File: src/rtl/pipe_pkg.sv
// pipe_pkg: per-stage control bundle types, their widths and bubble constants
package pipe_pkg;
  typedef struct packed {
    logic [3:0] alu_op;
    logic       alu_src;
    logic       reg_dst;
    logic       pc_src;
    logic       imm_sel;
  } ex_ctrl_t;
  typedef struct packed {
    logic mem_read;
    logic mem_write;
    logic branch;
    logic jump;
  } mem_ctrl_t;
  typedef struct packed {
    logic reg_write;
    logic mem_to_reg;
    logic link;
    logic csr_we;
  } wb_ctrl_t;
  typedef struct packed {
    ex_ctrl_t  ex;
    mem_ctrl_t mem;
    wb_ctrl_t  wb;
  } id_ex_ctrl_t;
  typedef struct packed {
    mem_ctrl_t mem;
    wb_ctrl_t  wb;
  } ex_mem_ctrl_t;
  localparam int EX_CTRL_W     = $bits(ex_ctrl_t);
  localparam int MEM_CTRL_W    = $bits(mem_ctrl_t);
  localparam int WB_CTRL_W     = $bits(wb_ctrl_t);
  localparam int ID_EX_CTRL_W  = $bits(id_ex_ctrl_t);
  localparam int EX_MEM_CTRL_W = $bits(ex_mem_ctrl_t);
  localparam id_ex_ctrl_t  ID_EX_BUBBLE  = '0;
  localparam ex_mem_ctrl_t EX_MEM_BUBBLE = '0;
  localparam wb_ctrl_t     MEM_WB_BUBBLE = '0;
endpackage

File: src/rtl/register_param.sv
// register_param: enable-gated register with synchronous reset to RESET_VAL
// ports: clk, reset (sync, active-high), en_i load enable, d_i next value, q_o held value
module register_param #(
  parameter int               WIDTH     = 1,
  parameter logic [WIDTH-1:0] RESET_VAL = '0
) (
  input  logic             clk,
  input  logic             reset,
  input  logic             en_i,
  input  logic [WIDTH-1:0] d_i,
  output logic [WIDTH-1:0] q_o
);
  always_ff @(posedge clk)
    if (reset) q_o <= RESET_VAL;
    else if (en_i) q_o <= d_i;
endmodule

File: src/rtl/pipe_stage_reg.sv
// pipe_stage_reg: valid/ready pipeline stage register with optional skid entry, flush and stall counter
// ports: clk, reset (sync, active-high); in_valid/in_ready/in_data/in_ctrl upstream side;
//        flush squashes held and offered entries; out_valid/out_ready/out_data/out_ctrl downstream side;
//        stall_count saturating count of cycles with out_valid && !out_ready
module pipe_stage_reg import pipe_pkg::*; #(
  parameter int                DATA_W      = 64,
  parameter int                CTRL_W      = ID_EX_CTRL_W,
  parameter logic [CTRL_W-1:0] BUBBLE_CTRL = ID_EX_BUBBLE,
  parameter int                SKID        = 1,
  parameter int                CNT_W       = 16
) (
  input  logic              clk,
  input  logic              reset,
  input  logic              in_valid,
  output logic              in_ready,
  input  logic [DATA_W-1:0] in_data,
  input  logic [CTRL_W-1:0] in_ctrl,
  input  logic              flush,
  output logic              out_valid,
  input  logic              out_ready,
  output logic [DATA_W-1:0] out_data,
  output logic [CTRL_W-1:0] out_ctrl,
  output logic [CNT_W-1:0]  stall_count
);
  localparam int EW = DATA_W + CTRL_W;
  logic          main_v_q, skid_v_q, main_v_d, skid_v_d;
  logic [1:0]    v_q;
  logic [EW-1:0] main_q, skid_q, main_d, in_ent;
  logic [CNT_W-1:0] cnt_q, cnt_d;
  logic          in_acc, out_xfer, main_load_in, main_load_skid, skid_load;
  always_comb begin
    in_ent         = {in_data, in_ctrl};
    // with a skid entry in_ready comes straight from the skid valid flop, so out_ready never reaches it
    in_ready       = flush || ((SKID != 0) ? !skid_v_q : (!main_v_q || out_ready));
    out_xfer       = main_v_q && out_ready;
    in_acc         = in_valid && in_ready && !flush;
    main_load_skid = (SKID != 0) && skid_v_q && out_xfer && !flush;
    main_load_in   = in_acc && (!main_v_q || out_xfer);
    skid_load      = (SKID != 0) && in_acc && main_v_q && !out_xfer;
    main_d         = main_load_skid ? skid_q : in_ent;
    main_v_d       = !flush && (main_load_in || main_load_skid || (main_v_q && !out_xfer));
    skid_v_d       = !flush && (skid_load || (skid_v_q && !main_load_skid));
    cnt_d          = (main_v_q && !out_ready && cnt_q != '1) ? cnt_q + 1'b1 : cnt_q;
  end
  register_param #(.WIDTH(EW)) u_main (
    .clk(clk), .reset(reset), .en_i(main_load_in || main_load_skid), .d_i(main_d), .q_o(main_q)
  );
  register_param #(.WIDTH(EW)) u_skid (
    .clk(clk), .reset(reset), .en_i(skid_load), .d_i(in_ent), .q_o(skid_q)
  );
  register_param #(.WIDTH(2)) u_valid (
    .clk(clk), .reset(reset), .en_i(1'b1), .d_i({main_v_d, skid_v_d}), .q_o(v_q)
  );
  assign {main_v_q, skid_v_q} = v_q;
  always_ff @(posedge clk) cnt_q <= reset ? '0 : cnt_d;
  assign out_valid   = main_v_q;
  assign out_data    = main_q[EW-1:CTRL_W];
  assign out_ctrl    = main_v_q ? main_q[CTRL_W-1:0] : BUBBLE_CTRL;
  assign stall_count = cnt_q;
endmodule

File: config.mk
export PLATFORM = asap7
export DESIGN_NAME = pipe_stage_reg
export DESIGN_NICKNAME = d
export VERILOG_FILES = /design/src/rtl/pipe_pkg.sv /design/src/rtl/register_param.sv /design/src/rtl/pipe_stage_reg.sv
export SDC_FILE = /design/constraint.sdc
export NUM_CORES = 1
export LEC_CHECK = 0
export ABC_AREA = 1
export BUFFER_PORTS_ARGS = -buffer_cell BUFx2_ASAP7_75t_R
export CORE_MARGIN = 2.5
export CORE_UTILIZATION = 55
export CORNER = TC
export DETAILED_ROUTE_END_ITERATION = 10
export HOLD_SLACK_MARGIN = 2.0
export PLACE_DENSITY = 0.87
export SYNTH_ARGS = -nofsm -noshare
export SYNTH_HDL_FRONTEND = slang
export SYNTH_SLANG_ARGS = --single-unit
File: constraint.sdc
# times in ps, capacitances in fF
create_clock -name clk -period 630 [get_ports clk]
set_input_delay 63 -clock clk [delete_from_list [all_inputs] [get_ports clk]]
set_output_delay 63 -clock clk [all_outputs]
set_load 2 [all_outputs]
File: asap7_excerpts/config.mk
# Some lines of asap7/config.mk
# The design's config.mk overrides what is set with ?=.
export DONT_USE_CELLS          = *x1p*_ASAP7* *xp*_ASAP7*
export DONT_USE_CELLS          += SDF* ICG*
export MIN_ROUTING_LAYER       ?= M2
export MIN_CLK_ROUTING_LAYER   ?= M4
export MAX_ROUTING_LAYER       ?= M7
File: asap7_excerpts/tech.lef
# Some lines of asap7/lef/asap7_tech_1x_201209.lef
LAYER M1
  TYPE ROUTING ;
  DIRECTION VERTICAL ;
  PITCH 0.036 ;
  WIDTH 0.018 ;
END M1
LAYER M2
  TYPE ROUTING ;
  DIRECTION HORIZONTAL ;
  WIDTH 0.018 ;
  PITCH 0.045 0.036 ;
END M2
LAYER M3
  TYPE ROUTING ;
  DIRECTION VERTICAL ;
  PITCH 0.036 ;
  WIDTH 0.018 ;
END M3
LAYER M4
  TYPE ROUTING ;
  DIRECTION HORIZONTAL ;
  PITCH 0.048 ;
  WIDTH 0.024 ;
END M4
LAYER M5
  TYPE ROUTING ;
  DIRECTION VERTICAL ;
  PITCH 0.048 ;
  WIDTH 0.024 ;
END M5
LAYER M6
  TYPE ROUTING ;
  DIRECTION HORIZONTAL ;
  PITCH 0.064 ;
  WIDTH 0.032 ;
END M6
LAYER M7
  TYPE ROUTING ;
  DIRECTION VERTICAL ;
  PITCH 0.064 ;
  WIDTH 0.032 ;
  TYPE ROUTING ;
  DIRECTION VERTICAL ;
END M7
# Some lines of asap7/lef/asap7sc7p5t_28_R_1x_220121a.lef
SITE asap7sc7p5t
  CLASS CORE ;
  SIZE 0.054 BY 0.270 ;
END asap7sc7p5t
File: asap7_excerpts/setRC.tcl
# Some lines of asap7/setRC.tcl
# kohm/um and fF/um, for estimates until the routed wires are extracted.
set_layer_rc -layer M2 -resistance 4.62311E-02 -capacitance 1.84542E-01
set_layer_rc -layer M3 -resistance 3.63251E-02 -capacitance 1.53955E-01
set_layer_rc -layer M4 -resistance 2.03083E-02 -capacitance 1.89434E-01
set_layer_rc -layer M5 -resistance 1.93005E-02 -capacitance 1.71593E-01
set_layer_rc -layer M6 -resistance 1.18619E-02 -capacitance 1.76146E-01
set_layer_rc -layer M7 -resistance 1.25311E-02 -capacitance 1.47030E-01
set_wire_rc -signal -resistance 3.23151E-02 -capacitance 1.73323E-01
set_wire_rc -clock -resistance 5.13971E-02 -capacitance 1.44549E-01
File: asap7_excerpts/cells.lib
/* An excerpt, not the whole library; the values are those that the flow read. It holds, for a
   selection of cell families, the type with the most instances after synthesis of the first run.
   Some cells of the worst setup path after layout of the first run are included. Delay tables are
   given for some arcs of that path. All files have the units and conditions of the first. Other
   cells, attributes and tables are omitted. */
/* asap7/lib/NLDM/asap7sc7p5t_AO_RVT_TT_nldm_211120.lib.gz */
library (asap7sc7p5t_AO_RVT_TT_nldm_211120) {
  delay_model : table_lookup;
  capacitive_load_unit (1,ff);
  leakage_power_unit : "1pW";
  time_unit : "1ps";
  voltage_unit : "1V";
  nom_temperature : 25;
  nom_voltage : 0.7;
  operating_conditions (PVT_0P7V_25C) {
    process : 1;
    temperature : 25;
    voltage : 0.7;
  }
  lu_table_template (delay_template_7x7_x1) {
    variable_1 : input_net_transition;
    variable_2 : total_output_net_capacitance;
  }
  cell (AOI21x1_ASAP7_75t_R) {
    area : 0.11664;
    pin (Y) {
      direction : output;
      function : "(!A1 * !B) + (!A2 * !B)";
      max_capacitance : 23.04;
      timing () {
        related_pin : "A2";
        timing_sense : negative_unate;
        timing_type : combinational;
        cell_rise (delay_template_7x7_x1) {
          index_1 ("5, 10, 20, 40, 80, 160, 320");
          index_2 ("0.36, 0.72, 1.44, 2.88, 5.76, 11.52, 23.04");
          values ( \
            "8.81627, 10.2534, 13.0825, 18.6841, 29.846, 52.1161, 96.6249", \
            "10.205, 11.6247, 14.4887, 20.0967, 31.2791, 53.5571, 98.0454", \
            "12.4691, 14.1163, 17.1697, 22.8172, 33.9947, 56.2696, 100.784", \
            "15.6743, 17.6764, 21.3561, 27.8388, 39.3208, 61.6117, 106.311", \
            "20.0445, 22.7222, 27.3163, 35.4464, 48.9634, 72.4076, 117.14", \
            "26.1347, 29.6034, 35.6474, 46.218, 63.007, 91.2883, 138.723", \
            "35.3782, 39.8761, 47.9934, 61.3944, 83.2175, 118.549, 175.997" \
          );
        }
      }
    }
    pin (A1) {
      direction : input;
      capacitance : 1.11252;
    }
    pin (A2) {
      direction : input;
      capacitance : 0.963289;
    }
    pin (B) {
      direction : input;
      capacitance : 1.13437;
    }
  }
}
/* asap7/lib/NLDM/asap7sc7p5t_INVBUF_RVT_TT_nldm_220122.lib.gz */
library (asap7sc7p5t_INVBUF_RVT_TT_nldm_211120) {
  cell (INVx1_ASAP7_75t_R) {
    area : 0.04374;
    leakage_power () {
      value : 51.1588;
    }
    pin (Y) {
      direction : output;
      function : "!A";
      max_capacitance : 46.08;
    }
    pin (A) {
      direction : input;
      capacitance : 0.619928;
    }
  }
}
/* asap7/lib/NLDM/asap7sc7p5t_SEQ_RVT_TT_nldm_220123.lib */
library (asap7sc7p5t_SEQ_RVT_TT_nldm_220123) {
  cell (DFFHQNx1_ASAP7_75t_R) {
    area : 0.2916;
    leakage_power () {
      value : 229.737;
    }
    pin (QN) {
      direction : output;
      function : "IQN";
      max_capacitance : 46.08;
    }
    pin (CLK) {
      direction : input;
      capacitance : 0.474736;
    }
    pin (D) {
      direction : input;
      capacitance : 0.558822;
    }
    ff (IQN,IQNN) {
      clocked_on : "CLK";
      next_state : "!D";
    }
  }
}
/* asap7/lib/NLDM/asap7sc7p5t_SIMPLE_RVT_TT_nldm_211120.lib.gz */
library (asap7sc7p5t_SIMPLE_RVT_TT_nldm_211120) {
  lu_table_template (delay_template_7x7_x1) {
    variable_1 : input_net_transition;
    variable_2 : total_output_net_capacitance;
  }
  cell (NAND2x1_ASAP7_75t_R) {
    area : 0.08748;
    leakage_power () {
      value : 91.2355;
    }
    pin (Y) {
      direction : output;
      function : "(!A) + (!B)";
      max_capacitance : 46.08;
    }
    pin (A) {
      direction : input;
      capacitance : 0.990183;
    }
    pin (B) {
      direction : input;
      capacitance : 0.990331;
    }
  }
  cell (NAND2x2_ASAP7_75t_R) {
    area : 0.1458;
    pin (Y) {
      direction : output;
      function : "(!A) + (!B)";
      max_capacitance : 92.16;
      timing () {
        related_pin : "A";
        timing_sense : negative_unate;
        timing_type : combinational;
        cell_fall (delay_template_7x7_x1) {
          index_1 ("5, 10, 20, 40, 80, 160, 320");
          index_2 ("1.44, 2.88, 5.76, 11.52, 23.04, 46.08, 92.16");
          values ( \
            "7.44226, 9.55739, 13.724, 22.0059, 38.5354, 71.5759, 137.668", \
            "8.75903, 10.8969, 15.0795, 23.3684, 39.9211, 72.9752, 139.046", \
            "10.524, 13.0343, 17.5274, 25.8367, 42.3793, 75.4706, 141.546", \
            "13.0704, 16.1821, 21.4643, 30.6183, 47.2899, 80.4041, 146.417", \
            "16.0607, 20.2998, 27.0578, 38.0637, 56.6664, 90.0525, 155.718", \
            "18.7953, 24.8894, 34.2498, 48.8534, 71.4222, 108.513, 175.372", \
            "19.6311, 28.3298, 41.7867, 62.012, 92.0841, 137.895, 212.646" \
          );
        }
      }
    }
    pin (A) {
      direction : input;
      capacitance : 1.92205;
    }
    pin (B) {
      direction : input;
      capacitance : 2.03952;
    }
  }
}
### Yosys cells after proc, flatten, opt, wreduce, memory -nomap -nowiden

Cells that the tools add are included.

| operators by class | value |
|---|---|
| shift operators | 0 |
| div/mod/pow operators | 0 |
| $lt $le $gt $ge | 0 |
| multiply operators | 0 |
| add/sub/neg operators | 1 |
| bitwise gates (word level) | 0 |
| eq/ne operators | 1 |
| reductions and logical operators | 25 |
| multiplexer cells | 2 |

Operators by type and width:

| cell | number |
|---|---|
| 80-bit two-way mux | 1 |
| 16-bit by 1-bit adder with 16-bit output (second input constant) | 1 |
| 16-bit two-way mux | 1 |
| 16-bit != test (second input constant) | 1 |
| 1-bit logical AND | 14 |
| 1-bit zero test | 6 |
| 1-bit logical OR | 5 |

| word-level totals | value |
|---|---|
| bits in writable memories | 0 |
| register bits after elaboration | 178 |
| memories | 0 |
| memory bits (read-only) | 0 |
| logic and storage cells | 33 |
| output and inout port bits | 98 |
| bits in latches | 0 |

### Longest topological paths before layout

Gate-level depths: netlist of the first run.

| depth | value |
|---|---|
| depth in word-level cells | 8 |
| depth in mapped cells | 9 |
| depth with buffers taken out | 7 |

### By module

Synthesis of the first run repeated with hierarchy kept, for this count alone.

| second synthesis, totals | value |
|---|---|
| cells, all modules | 1229 |
| area, all modules | 165.818 sq um |

By module, submodules not included:

| module | area each (sq um) | seq. area each (sq um) | cells an instance | instances |
|---|---|---|---|---|
| register_param at u_main ... | 64.225 | 23.328 | 427 | 2 |
| pipe_stage_reg | 35.823 | 4.666 | 363 | 1 |
| register_param at u_valid | 1.545 | 0.583 | 12 | 1 |

### Least setup slack after synthesis of the first run

OpenSTA, ideal clock, no wires.

| timing | value |
|---|---|
| path type | register to register |
| start | reg cnt_q[4] (netlist: stall_count[4]) |
| end | reg cnt_q[0] (netlist: stall_count[0]) |
| data arrival time | 234.8 ps |
| data required time | 609.0 ps |
| stages on the path, launching flop included | 8 |
| path slack | 374.3 ps |
| cell sequence | DFFHQNx1 > NOR2x2 > NAND2x2 > NOR2x2 > AOI21x1 > BUFx6f > OAI21x1 > AOI21x1 |

| on the way | value |
|---|---|
| word-level cells in the longest chain between the ends | 2 |

RTL lines:

| element | RTL line | RTL |
|---|---|---|
| start, declared | pipe_stage_reg.sv:29 | `logic [CNT_W-1:0] cnt_q, cnt_d;` |
| start signal, assigned | pipe_stage_reg.sv:55 | `always_ff @(posedge clk) cnt_q <= reset ? '0 : cnt_d;` |
| 16-bit != test | pipe_stage_reg.sv:43 | `cnt_d = (main_v_q && !out_ready && cnt_q != '1) ? cnt_q + 1'b1 : cnt_q;` |
| 1-bit logical AND | pipe_stage_reg.sv:43 |  |

No other way between the ends.
A chain may end at the register's enable or synchronous reset.

### Final worst setup path of the first run

| timing | value |
|---|---|
| start | reg u_valid.q_o[1] |
| end | reg u_skid.q_o[2] |

| on the way | value |
|---|---|
| word-level cells in the longest chain between the ends | 3 |
| elaborated cells between the ends (all ways) | 4 |
| those cells by class | reduce/logical: 4 |

RTL lines:

| element | RTL line | RTL |
|---|---|---|
| start, declared | register_param.sv:11 | `output logic [WIDTH-1:0] q_o` |
| start signal, assigned | register_param.sv:15 | `else if (en_i) q_o <= d_i;` |
| 1-bit logical AND | pipe_stage_reg.sv:35 | `out_xfer = main_v_q && out_ready;` |
| 1-bit zero test | pipe_stage_reg.sv:39 | `skid_load = (SKID != 0) && in_acc && main_v_q && !out_xfer;` |
| 1-bit logical AND * | pipe_stage_reg.sv:39 |  |
| end signal, assigned | register_param.sv:15 |  |
| end, declared | register_param.sv:11 |  |

Mark *: on every way between the ends. The rest lies on a longest branch, timed or not.

### The excerpt's cells in the synthesized netlist of the first run

Cells by type:

| library cell | number | area of all instances (sq um) |
|---|---|---|
| DFFHQNx1 | 178 | 51.905 |
| INVx1 | 167 | 7.305 |
| NAND2x1 | 150 | 13.122 |
| AOI21x1 | 141 | 16.446 |
| NAND2x2 | 3 | 0.437 |
| types not in the excerpt (23) | 539 | 50.301 |
| all cells | 1178 | 139.516 |

### Slew, load and delay along the final worst setup path of the first run

With extracted wires. A load is pins plus wire; the timer also models wire resistance, so a delay can differ from the table's value at that load.

| launch | value |
|---|---|
| path type | register to register |
| clock arrival at the launching flip-flop | 84.0 ps |

Arcs:

| library cell | pins | edge in and out | wire delay to the input (ps) | slew at the input (ps) | output load (fF) | cell delay (ps) |
|---|---|---|---|---|---|---|
| DFFHQNx1 | CLK to QN | rise to fall | 0.0 | 16.6 | 5.33 | 73.2 |
| INVx8 | A to Y | fall to rise | 0.4 | 52.5 | 3.79 | 14.8 |
| NAND2x2 | A to Y | rise to fall | 0.3 | 16.4 | 5.56 | 16.0 |
| INVx2 | A to Y | fall to rise | 0.5 | 25.2 | 30.90 | 69.3 |
| AND2x4 | A to Y | rise to rise | 5.2 | 148.1 | 37.06 | 62.8 |
| INVx3 | A to Y | rise to fall | 6.4 | 100.4 | 50.85 | 84.7 |
| BUFx3 | A to Y | fall to fall | 3.8 | 143.2 | 25.81 | 72.9 |
| AOI21x1 | A2 to Y | fall to rise | 8.5 | 74.5 | 0.82 | 22.7 |

| end of the path | value |
|---|---|
| data arrival time | 525.5 ps |
| data required time | 697.6 ps |
| path slack | 172.1 ps |

==> load_flow_metrics.sql, run 1 <==
INSERT INTO impl_metrics (metric_group, metric, value, unit) VALUES
('synthesis', 'avgSynthCellArea', '0.118', 'um2'),
('timing', 'maxSlewHeadroom', '-0.851', '%'),
('place', 'place_hpwl', '2020', 'um'),
('timing', 'grt_setup_unrepaired', 'no', ''),
('pwr', 'p_leak', '131', 'nW'),
('pwr', 'clockPowerShare', '40.7', '%'),
('clock_network', 'post_cts_resized', '0', ''),
('critical_path', 'worstSetupStartpointType', 'flip-flop', ''),
('critical_path', 'path_max_fanout', '58', ''),
('clock_network', 'cts_inserted_buffers', '17', ''),
('timing', 'worst-slew-pin-transition', '323', 'ps'),
('timing', 'timing.setup.tns', '0', 'ps'),
('synthesis', 'synth.cell_area', '140', 'um2'),
('pwr', 'power_report.internal_total', '0.549', 'mW'),
('clock_network', 'clock_tree.buffer_depth', '2', ''),
('final_layout', 'post_route_cells_drive_above_1_share', '24.0', '%'),
('route', 'wl_per_cell', '2.06', 'um'),
('final_layout', 'insertedDiodeCount', '0', ''),
('global_route', 'via_count_of_the_first_global_routing_pass', '8596', ''),
('timing', 'max_freq', '2.18', 'GHz'),
('final_layout', 'layout_commonest_cell', 'BUFx2', ''),
('critical_path', 'crit-reg2reg-capture', 'u_skid.q_o[2]', ''),
('clock_network', 'ctsHtreeMaxLevel', '4', ''),
('global_route', 'gr-usage-all-layers', '7.75', '%'),
('route', 'postRouteWirelength', '2830', 'um'),
('route', 'final_antenna_net_count', '0', ''),
('place', 'gp_congestion', '0.534', ''),
('synthesis', 'synthesis.instances', '1178', ''),
('timing', 'final-setup-viol-count', '0', ''),
('route', 'first_iter_violations', '194', ''),
('pwr', 'switching_share', '24.9', '%'),
('route', 'm3_length', '1270', 'um'),
('final_layout', 'design_area', '151', 'um2'),
('synthesis', 'yosys_most_used_dff', 'DFFHQNx1', ''),
('route', 'routed-via-count', '9237', ''),
('floorplan', 'die_height', '20.9', 'um'),
('hold_path', 'hold-path-endpoint', 'u_skid.q_o[75]', ''),
('clock_network', 'cts_sink_cnt', '178', ''),
('critical_path', 'worst-endpoint-required', '698', 'ps'),
('route', 'firstDrtPassIters', '4', ''),
('clock_network', 'cts-root-buf', 'BUFx4', ''),
('synthesis', 'synth.distinct_cells', '28', ''),
('floorplan', 'io_pins', '183', ''),
('critical_path', 'path_class', 'flip-flop to flip-flop', ''),
('global_route', 'grt_first_pass_wirelength', '4410', 'um'),
('pwr', 'vdd_ir_drop_max', '1.92', 'mV'),
('status', 'status', 'finished with violations', ''),
('clock_network', 'cts_hold_buf', '1', ''),
('final_layout', 'layout.area.seq', '51.9', 'um2'),
('synthesis', 'synth.net_count', '1263', ''),
('floorplan', 'placeableCoreArea', '249', 'um2'),
('hold_path', 'hold_start', 'in_data[59]', ''),
('floorplan', 'design.die.area', '438', 'um2'),
('global_route', 'globalRouteOverflowTotal', '0', ''),
('floorplan', 'row_count', '58', ''),
('timing', 'finalMaxSlewViolations', '10', ''),
('synthesis', 'yosys_register_bits', '178', ''),
('timing', 'final_hold_violation_count', '0', ''),
('pwr', 'seqPwrFrac', '47.8', '%'),
('synthesis', 'ys_warn_count', '1', ''),
('critical_path', 'worst_r2r_startpoint', 'u_valid.q_o[1]', ''),
('final_layout', 'fillers', '1306', ''),
('job', 'timing.max_cap.violations', '0', ''),
('floorplan', 'initial_utilization', '56.1', '%'),
('route', 'detail_route.drc_violations', '0', ''),
('status', 'failed_checks', 'max-slew violations', ''),
('hold_path', 'hold_path.class', 'input pin to flip-flop', ''),
('final_layout', 'area_occupied_by_multi_input_gates', '67.7', 'um2'),
('synthesis', 'synth_async_sr_flop_share', '0', '%'),
('clock_network', 'post_cts.repair.setup_buffers', '0', ''),
('route', 'drt-m2-wl', '1040', 'um');
[metrics by stage]
stage | hold slack [ps] | setup slack, ps | power [mW] | util, %
4_1_cts | 9.50 | 175 | 0.735 | 60.6
3_5_place_dp | 55.0 | 158 | 0.445 | 58.3
2_1_floorplan | 53.4 | 374 | 0.431 | -
3_3_place_gp | 54.5 | 162 | 0.444 | 58.3
5_1_grt | 7.31 | 148 | 0.748 | 60.6
6_report | 12.3 | 172 | 0.732 | 60.6
[area by class of cell]
type | count | share of cell area, %
clock buffer | 24 | 3.26
inverter | 173 | 5.20
sequential | 178 | 34.5
clock inverter | 8 | 0.484
tap | 116 | 2.25
timing repair buffer | 190 | 9.40
multi-input combinational | 686 | 44.9
[routing by layer]
layer,part of all wire (%),vias up,track usage (%)
M2,37,4860,16.6
M5,5.0,6,2.68
M3,45,489,14.5
M4,13,118,4.26
M1,-,3764,-
M6,0,0,0
M7,0,-,0
[state kept, by name, summed over array words and instances (netlist names)]
signal / cells
u_valid.q_o: 2
stall_count: 16
u_skid.q_o: 80
u_main.q_o: 80
[kinds of logic after synthesis]
kind of cell / count (synthesis) / synth area share (%)
xor gates and xnor gates: 2 / 0.230
buffers and inverters: 314 / 14.3
AOI/OAI and AO/OA: 354 / 27.1
and+or+nand+nor: 330 / 21.2
DFF: 178 / 37.2
[power groups by stage]
stage	logic [mW]	clock network [mW]	registers [mW]
2_1_floorplan	0.0699	0	0.361
3_5_place_dp	0.0836	0	0.362
4_1_cts	0.0840	0.301	0.350
6_report	0.0838	0.298	0.350
3_3_place_gp	0.0828	0	0.362
5_1_grt	0.0882	0.310	0.350
[Yosys cell counts (4+ instances only)]
cell type	instances	share of area [%]
DFFHQNx1	178	37
INVx1	167	5.2
NAND2x1	150	9.4
AOI21x1	141	12
NOR2x1	137	8.6
AO21x1	119	7.5
BUFx2	101	5.3
OAI21x1	56	4.7
OA211x2	34	2.8
OR2x2	17	1.1
BUFx3	15	0.94
BUFx6f	14	1.5
AND2x2	10	0.63
BUFx4f	10	0.84
AND3x1	4	0.25
OA21x2	4	0.29
[worst max-delay path, stage by stage, from the launching register on]
cell      delay, ps
DFFHQNx1         73
INVx8            15
NAND2x2          16
INVx2            69
AND2x4           63
INVx3            85
BUFx3            73
AOI21x1          23
[worst max-delay path by stage]
stage | end | cells past startpoint | slack [ps] | start
2_1_floorplan | stall_count[0] | 7 | 374 | stall_count[4]
4_1_cts | u_skid.q_o[2] | 7 | 175 | u_valid.q_o[1]
5_1_grt | u_skid.q_o[2] | 7 | 148 | u_valid.q_o[1]
3_3_place_gp | u_skid.q_o[19] | 8 | 162 | out_ready
6_report | u_skid.q_o[2] | 7 | 172 | u_valid.q_o[1]
3_5_place_dp | u_skid.q_o[7] | 8 | 158 | out_ready
Power figures use the tool's default switching activity.
==> run 2: changes to the inputs <==
- ABC_AREA: 1 -> 0
- PLACE_DENSITY: 0.87 -> 0.88
- clock period: 630 -> 450 ps (I/O delays scaled with it)
==> run 2 against run 1 <==
Compared with the run above: the run now ends clean; combinational power rose by 58%; total power grew 47%; fmax is 36% higher; largest power group unchanged; area after synthesis decreased by 7.7%; non-clock buffer count increased by 89; clock skew down 0.45 ps; setup slack got worse by 60 ps.
==> load_flow_metrics.sql, run 2 <==
INSERT INTO impl_metrics (metric_group, metric, value, unit) VALUES
('status', 'status', 'complete, no violations', ''),
('timing', 'period_minus_slack', '338', 'ps'),
('final_layout', 'post_route_cells_drive_above_1_share', '40.0', '%'),
('route', 'detailroute.wirelength.m4', '354', 'um'),
('pwr', 'vdd_ir_drop_max', '3.02', 'mV'),
('pwr', 'switching_share', '25.4', '%'),
('final_layout', 'final_core_util', '65.4', '%'),
('critical_path', 'worstSetupStartpointType', 'flip-flop', ''),
('clock_network', 'path_clk_slew', '17', 'ps'),
('floorplan', 'design.die.area', '412', 'um2'),
('pwr', 'net_sw_power', '0.274', 'mW'),
('place', 'dp_cells', '1222', ''),
('critical_path', 'regToRegSetupSlack', '112', 'ps'),
('synthesis', 'yosysTopAreaCellShare', '40.3', '%'),
('route', 'routed-via-count', '9571', ''),
('critical_path', 'timing.critical_path.buf_inv', '1', ''),
('timing', 'max_freq', '2.96', 'GHz'),
('place', 'place_hpwl', '1850', 'um'),
('clock_network', 'cts-root-buf', 'BUFx4', ''),
('place', 'gp_congestion', '0.524', ''),
('floorplan', 'die_height', '20.3', 'um'),
('timing', 'fin_skew', '5.93', 'ps'),
('critical_path', 'timing.critical_path.arrival', '406', 'ps'),
('synthesis', 'yosys_register_bits', '178', ''),
('place', 'port_buffers', '182', ''),
('synthesis', 'synthTopCellsByArea', 'DFFHQNx1 40%, OA211x2 15%, NAND2x1 11%', ''),
('final_layout', 'area_growth_syn_to_layout', '14.7', '%'),
('floorplan', 'die_w', '20.3', 'um'),
('critical_path', 'setup.worst_path.start', 'u_valid.q_o[0]', ''),
('critical_path', 'critical_path_cell_count', '5', ''),
('critical_path', 'slowest_stage', 'DFFHQNx1', ''),
('final_layout', 'layoutNonFillerInstCount', '1338', ''),
('critical_path', 'worst-r2r-cell-count', '5', ''),
('clock_network', 'worst_skew_late_latency', '85', 'ps'),
('critical_path', 'crit-reg2reg-capture', 'u_main.q_o[48]', ''),
('pwr', 'seqPwrFrac', '46.9', '%'),
('critical_path', 'cp-endpoint', 'u_main.q_o[48]', ''),
('floorplan', 'row_count', '55', ''),
('synthesis', 'synth-seq-area-share', '40.3', '%'),
('final_layout', 'fillers', '1057', ''),
('final_layout', 'area_occupied_by_multi_input_gates', '57.6', 'um2'),
('critical_path', 'worst_path_dominant_cell_family', 'simple AND/OR/NAND/NOR gates', ''),
('pwr', 'powerDensity', '7290', 'mW/mm2'),
('synthesis', 'synth_common_cells', '178 x DFFHQNx1, 166 x INVx1, 164 x NAND2x1, 164 x OA211x2, 136 x BUFx2', ''),
('critical_path', 'cpPeakStageDelay', '69', 'ps'),
('clock_network', 'clock_tree.buffer_depth', '2', ''),
('floorplan', 'placeableCoreArea', '226', 'um2'),
('global_route', 'grt_first_pass_wirelength', '4420', 'um'),
('job', 'timing.max_cap.violations', '0', ''),
('critical_path', 'worst_r2r_startpoint', 'u_valid.q_o[0]', ''),
('pwr', 'clockPowerShare', '40.8', '%'),
('pwr', 'combinationalPowerShare', '12.3', '%'),
('timing', 'final_hold_violation_count', '0', ''),
('synthesis', 'synth.net_count', '1161', ''),
('pwr', 'p_leak', '134', 'nW'),
('clock_network', 'cts_sink_cnt', '178', ''),
('critical_path', 'cp_cell_sequence', 'OR2x2 > AO221x2 > BUFx6f > NAND2x1 > OA211x2', ''),
('timing', 'timing.setup.tns', '0', 'ps'),
('clock_network', 'cts_inserted_buffers', '17', ''),
('route', 'final_antenna_net_count', '0', ''),
('route', 'drt-m2-wl', '972', 'um'),
('final_layout', 'layout_commonest_cell', 'BUFx2', ''),
('global_route', 'via_count_of_the_first_global_routing_pass', '8667', ''),
('timing', 'final_min_period_over_clock_period', '75.0', '%'),
('synthesis', 'avgSynthCellArea', '0.120', 'um2'),
('critical_path', 'path_class', 'flip-flop to flip-flop', ''),
('timing', 'final-setup-viol-count', '0', ''),
('clock_network', 'ctsHtreeMaxLevel', '4', ''),
('global_route', 'globalRouteOverflowTotal', '0', ''),
('route', 'first_iter_violations', '307', ''),
('synthesis', 'synth_top_cell_by_area', 'DFFHQNx1', ''),
('synthesis', 'synth.cell_area', '129', 'um2'),
('synthesis', 'ys_warn_count', '1', ''),
('global_route', 'gr-usage-all-layers', '8.11', '%'),
('final_layout', 'mostFrequentLayoutCells', '266 x BUFx2, 178 x DFFHQNx1, 164 x INVx1, 164 x NAND2x1, 164 x OA211x2', ''),
('clock_network', 'tritoncts', 'done', ''),
('route', 'm3_length', '1370', 'um'),
('synthesis', 'synth.distinct_cells', '28', ''),
('synthesis', 'synthesis.instances', '1076', ''),
('critical_path', 'worst-endpoint-required', '518', 'ps'),
('timing', 'finalMaxSlewViolations', '0', ''),
('critical_path', 'setup.worst_path.end_class', 'flip-flop', ''),
('timing', 'maxSlewHeadroom', '16.1', '%'),
('final_layout', 'num-nets-final', '1300', ''),
('floorplan', 'initial_utilization', '57.0', '%'),
('timing', 'worst-slew-pin-transition', '269', 'ps'),
('route', 'detail_route.drc_violations', '0', ''),
('hold_path', 'hold_path.class', 'input pin to flip-flop', ''),
('route', 'postRouteWirelength', '2850', 'um'),
('timing', 'grt_setup_unrepaired', 'no', ''),
('pwr', 'power_report.internal_total', '0.803', 'mW'),
('global_route', 'grt_max_degree', '85', ''),
('clock_network', 'post_cts.repair.setup_buffers', '0', ''),
('synthesis', 'synth.most_common_cell', 'DFFHQNx1', ''),
('final_layout', 'layout.area.seq', '51.9', 'um2'),
('route', 'route.detailed.vias_per_inst', '7.15', ''),
('route', 'wl_per_cell', '2.13', 'um'),
('synthesis', 'yosys_most_used_dff', 'DFFHQNx1', ''),
('floorplan', 'io_pins', '183', ''),
('final_layout', 'insertedDiodeCount', '0', ''),
('critical_path', 'path_max_fanout', '78', ''),
('synthesis', 'synth_async_sr_flop_share', '0', '%'),
('route', 'firstDrtPassIters', '4', '');
-- run 2: layout make-up --
type	count	area share (%)
Clock inverter	10	1.36
Sequential cell	178	35.1
Clock buffer	22	3.29
Tap cell	110	2.17
Multi-Input combinational cell	573	39.0
Timing Repair Buffer	279	14.2
Inverter	166	4.94
-- run 2: what timing repair did --
action	CTS	global route
endpoints found under the hold margin	86	0
resized for setup	0	0
hold buffers	84	0
-- run 2: tightest hold or removal path: stages --
cell	delay (ps)
BUFx2	14
BUFx2	32
AOI21x1	13
-- run 2: per-layer routing --
layer	up-vias	share of wire, %	global-route usage, %
M3	627	48	16.2
M1	3841	-	-
M5	0	5.2	2.69
M2	4978	34	16.9
M6	0	0	0
M7	-	0	0
M4	125	12	3.82
-- run 2: power groups by stage --
stage,registers (mW),clock network [mW],logic [mW]
final,0.505,0.440,0.132
after global routing,0.506,0.457,0.139
after CTS,0.506,0.444,0.132
after detailed placement,0.522,0,0.118
after global placement,0.522,0,0.117
after floorplan,0.521,0,0.0962
-- run 2: kinds of logic (layout without fill, tap and decap cells) --
logic type,count (synthesis),in the layout,synth area share (%)
buffers and inverters,325,477,15.1
AND/OR/NAND/NOR,307,307,22.3
AO/OA/AOI/OAI,266,266,22.4
flip-flops,178,178,40.3
-- run 2: stage by stage --
step                      hold slack, ps  cell area (um2)  setup slack (ps)  power [mW]
after global placement              56.9              135               147       0.639
after detailed placement            57.9              135               143       0.640
final                               8.59              148               112        1.08
after global routing                3.04              148              97.5        1.10
after CTS                           6.25              148              99.4        1.08
after floorplan                     41.5              129               183       0.617
-- run 2: worst min path at each step --
stage | slack, ps | end | cells past startpoint | from
after floorplan | 41 | u_valid.q_o[1] | 1 | flush
after global placement | 57 | stall_count[15] | 1 | stall_count[15]
after detailed placement | 58 | stall_count[15] | 1 | stall_count[15]
after CTS | 6 | stall_count[15] | 3 | reset
after global routing | 3 | u_skid.q_o[55] | 3 | in_data[39]
final | 9 | u_valid.q_o[0] | 3 | reset
==> run 3: changes to the inputs <==
- ABC_AREA: 0 -> 1
- CORE_UTILIZATION: 55 -> 52
- PLACE_DENSITY: 0.88 -> 0.87
- clock period: 450 -> 280 ps (I/O delays scaled with it)
==> run 3 against run 2 <==
Compared with the run above: clock power rose by 53%; combinational power up 80%; cell count is 19% higher; cell area increased by 15%; setup slack worse by 140 ps; critical endpoint is now u_main.q_o[64]; flip-flop and latch count stayed put; first-iteration DRC count decreased by 37%; largest cell class unchanged; global-route usage up 0.36 points; non-clock buffer count up 132; register-to-register slack got worse by 140 ps; the run now ends with negative setup slack unresolved; hold slack got worse by 2.4 ps.
==> load_flow_metrics.sql, run 3 (synthesis gave the netlist of run 1 again) <==
INSERT INTO impl_metrics (metric_group, metric, value, unit) VALUES
('status', 'status', 'finished with violations', ''),
('status', 'failed_checks', 'negative setup slack', ''),
('final_layout', 'post_route_cells_drive_above_1_share', '35.4', '%'),
('place', 'gp_congestion', '0.538', ''),
('route', 'final_antenna_net_count', '0', ''),
('clock_network', 'clock_tree.buffer_depth', '2', ''),
('global_route', 'grt_first_pass_wirelength', '5090', 'um'),
('hold_path', 'hold_start', 'in_data[29]', ''),
('timing', 'period_minus_slack', '306', 'ps'),
('global_route', 'gr-usage-all-layers', '8.47', '%'),
('critical_path', 'worst_path_dominant_cell_family', 'flip-flops', ''),
('final_layout', 'final_core_util', '65.3', '%'),
('place', 'port_buffers', '182', ''),
('route', 'firstDrtPassIters', '4', ''),
('timing', 'fin_skew', '5.78', 'ps'),
('route', 'postRouteWirelength', '3260', 'um'),
('route', 'wl_per_cell', '2.04', 'um'),
('final_layout', 'mostFrequentLayoutCells', '351 x BUFx2, 177 x DFFHQNx1, 167 x INVx1, 150 x NAND2x1, 141 x AOI21x1', ''),
('critical_path', 'crit-reg2reg-capture', 'u_main.q_o[64]', ''),
('clock_network', 'path_clk_slew', '18', 'ps'),
('critical_path', 'cp_cell_sequence', 'INVx8 > AND2x2 > OAI21x1 > BUFx8 > AO21x1 > AOI21x1', ''),
('critical_path', 'cp-endpoint', 'u_main.q_o[64]', ''),
('route', 'detail_route.drc_violations', '0', ''),
('critical_path', 'worstSetupStartpointType', 'flip-flop', ''),
('timing', 'max_freq', '3.26', 'GHz'),
('clock_network', 'worst_skew_late_latency', '86', 'ps'),
('route', 'route.detailed.vias_per_inst', '6.65', ''),
('final_layout', 'num-nets-final', '1552', ''),
('clock_network', 'cts_sink_cnt', '178', ''),
('timing', 'grt_setup_unrepaired', 'yes', ''),
('pwr', 'post-layout-total-power', '1.69', 'mW'),
('critical_path', 'slowest_stage', 'DFFHQNx2', ''),
('final_layout', 'layout_commonest_cell', 'BUFx2', ''),
('place', 'place_hpwl', '2300', 'um'),
('floorplan', 'die_height', '21.4', 'um'),
('global_route', 'grt_max_degree', '67', ''),
('pwr', 'p_leak', '156', 'nW'),
('job', 'timing.max_cap.violations', '0', ''),
('timing', 'worst-slew-pin-transition', '189', 'ps'),
('timing', 'final_hold_violation_count', '0', ''),
('critical_path', 'setup.worst_path.end_class', 'flip-flop', ''),
('critical_path', 'timing.critical_path.arrival', '375', 'ps'),
('critical_path', 'regToRegSetupSlack', '-26', 'ps'),
('clock_network', 'cts_inserted_buffers', '17', ''),
('global_route', 'via_count_of_the_first_global_routing_pass', '10095', ''),
('pwr', 'vdd_ir_drop_max', '4.56', 'mV'),
('critical_path', 'worst-endpoint-required', '349', 'ps'),
('floorplan', 'row_count', '59', ''),
('final_layout', 'insertedDiodeCount', '0', ''),
('timing', 'final-setup-viol-count', '21', ''),
('timing', 'finalMaxSlewViolations', '0', ''),
('route', 'routed-via-count', '10623', ''),
('critical_path', 'setup.worst_path.start', 'u_valid.q_o[1]', ''),
('critical_path', 'path_class', 'flip-flop to flip-flop', ''),
('hold_path', 'hold_path.class', 'input pin to flip-flop', ''),
('global_route', 'globalRouteOverflowTotal', '0', ''),
('floorplan', 'die_w', '21.4', 'um'),
('route', 'first_iter_violations', '194', ''),
('floorplan', 'initial_utilization', '53.7', '%'),
('clock_network', 'ctsHtreeMaxLevel', '4', ''),
('clock_network', 'cts-root-buf', 'BUFx4', ''),
('clock_network', 'post_cts.repair.setup_buffers', '0', ''),
('timing', 'maxSlewHeadroom', '41.1', '%'),
('critical_path', 'path_max_fanout', '66', ''),
('critical_path', 'critical_path_cell_count', '6', ''),
('floorplan', 'io_pins', '183', ''),
('timing', 'final_min_period_over_clock_period', '109', '%'),
('floorplan', 'placeableCoreArea', '260', 'um2'),
('timing', 'layout_setup_ws', '-26.5', 'ps'),
('floorplan', 'design.die.area', '457', 'um2'),
('critical_path', 'worst_r2r_startpoint', 'u_valid.q_o[1]', ''),
('critical_path', 'timing.critical_path.buf_inv', '2', ''),
('final_layout', 'area_growth_syn_to_layout', '21.6', '%'),
('critical_path', 'cpPeakStageDelay', '80', 'ps'),
('pwr', 'powerDensity', '9990', 'mW/mm2'),
('critical_path', 'worst-r2r-cell-count', '6', ''),
('clock_network', 'tritoncts', 'done', '');
==> run 3: worst min path at each step <==
stage | end | slack (ps) | cells after the start
after floorplan | u_valid.q_o[1] | 35 | 2
after global placement | u_skid.q_o[28] | 54 | 1
after detailed placement | u_skid.q_o[33] | 55 | 1
after CTS | u_main.q_o[73] | 3 | 5
after global routing | u_main.q_o[70] | 3 | 5
final | u_main.q_o[45] | 6 | 5
==> run 3: area by class of cell <==
cell class	instances	area (um2)
sequential	178	51.9
clock inverter	13	2.19
inverter	173	7.83
fill	1202	90.2
multi-input combinational	686	67.7
timing repair buffer	411	32.6
tap	118	3.44
clock buffer	19	4.01
==> run 3: through the flow <==
step | cell area (um2) | hold WS (ps) | TNS [ps] | setup slack, ps | cells
floorplan | 140 | 34.7 | 0 | 24.3 | 1178
global placement | 150 | 54.3 | 0 | 16.1 | 1392
detailed placement | 150 | 54.9 | 0 | 12.6 | 1392
CTS | 169 | 2.50 | 0 | 5.60 | 1595
global route | 170 | 2.58 | -1.01 | -1.01 | 1598
finish | 170 | 6.15 | -347 | -26.5 | 1598
==> run 3: where the power goes <==
group          internal [mW]  switching (mW)
registers              0.777         0.00849
clock network          0.334           0.337
logic                  0.111           0.126
==> run 3: routing by layer <==
layer	vias up	GRT usage [%]	part of all wire, %	wire, um
M3	732	17.4	49	1590
M6	0	0	0	0
M1	4206	-	-	-
M7	-	0	0	0
M5	0	2.20	3.5	113
M4	125	3.85	14	443
M2	5560	17.6	34	1120
==> run 3: repair_timing <==
item,in CTS,in global routing
setup endpoints to repair,16,35
gates resized for setup,4,6
hold buffers,171,3
hold endpoints to repair,162,3
==> run 3: worst min-delay path: stages <==
cell and delay, ps:
BUFx2 16, BUFx2 19, NAND2x1 12, AO21x1 20
AOI21x1 10
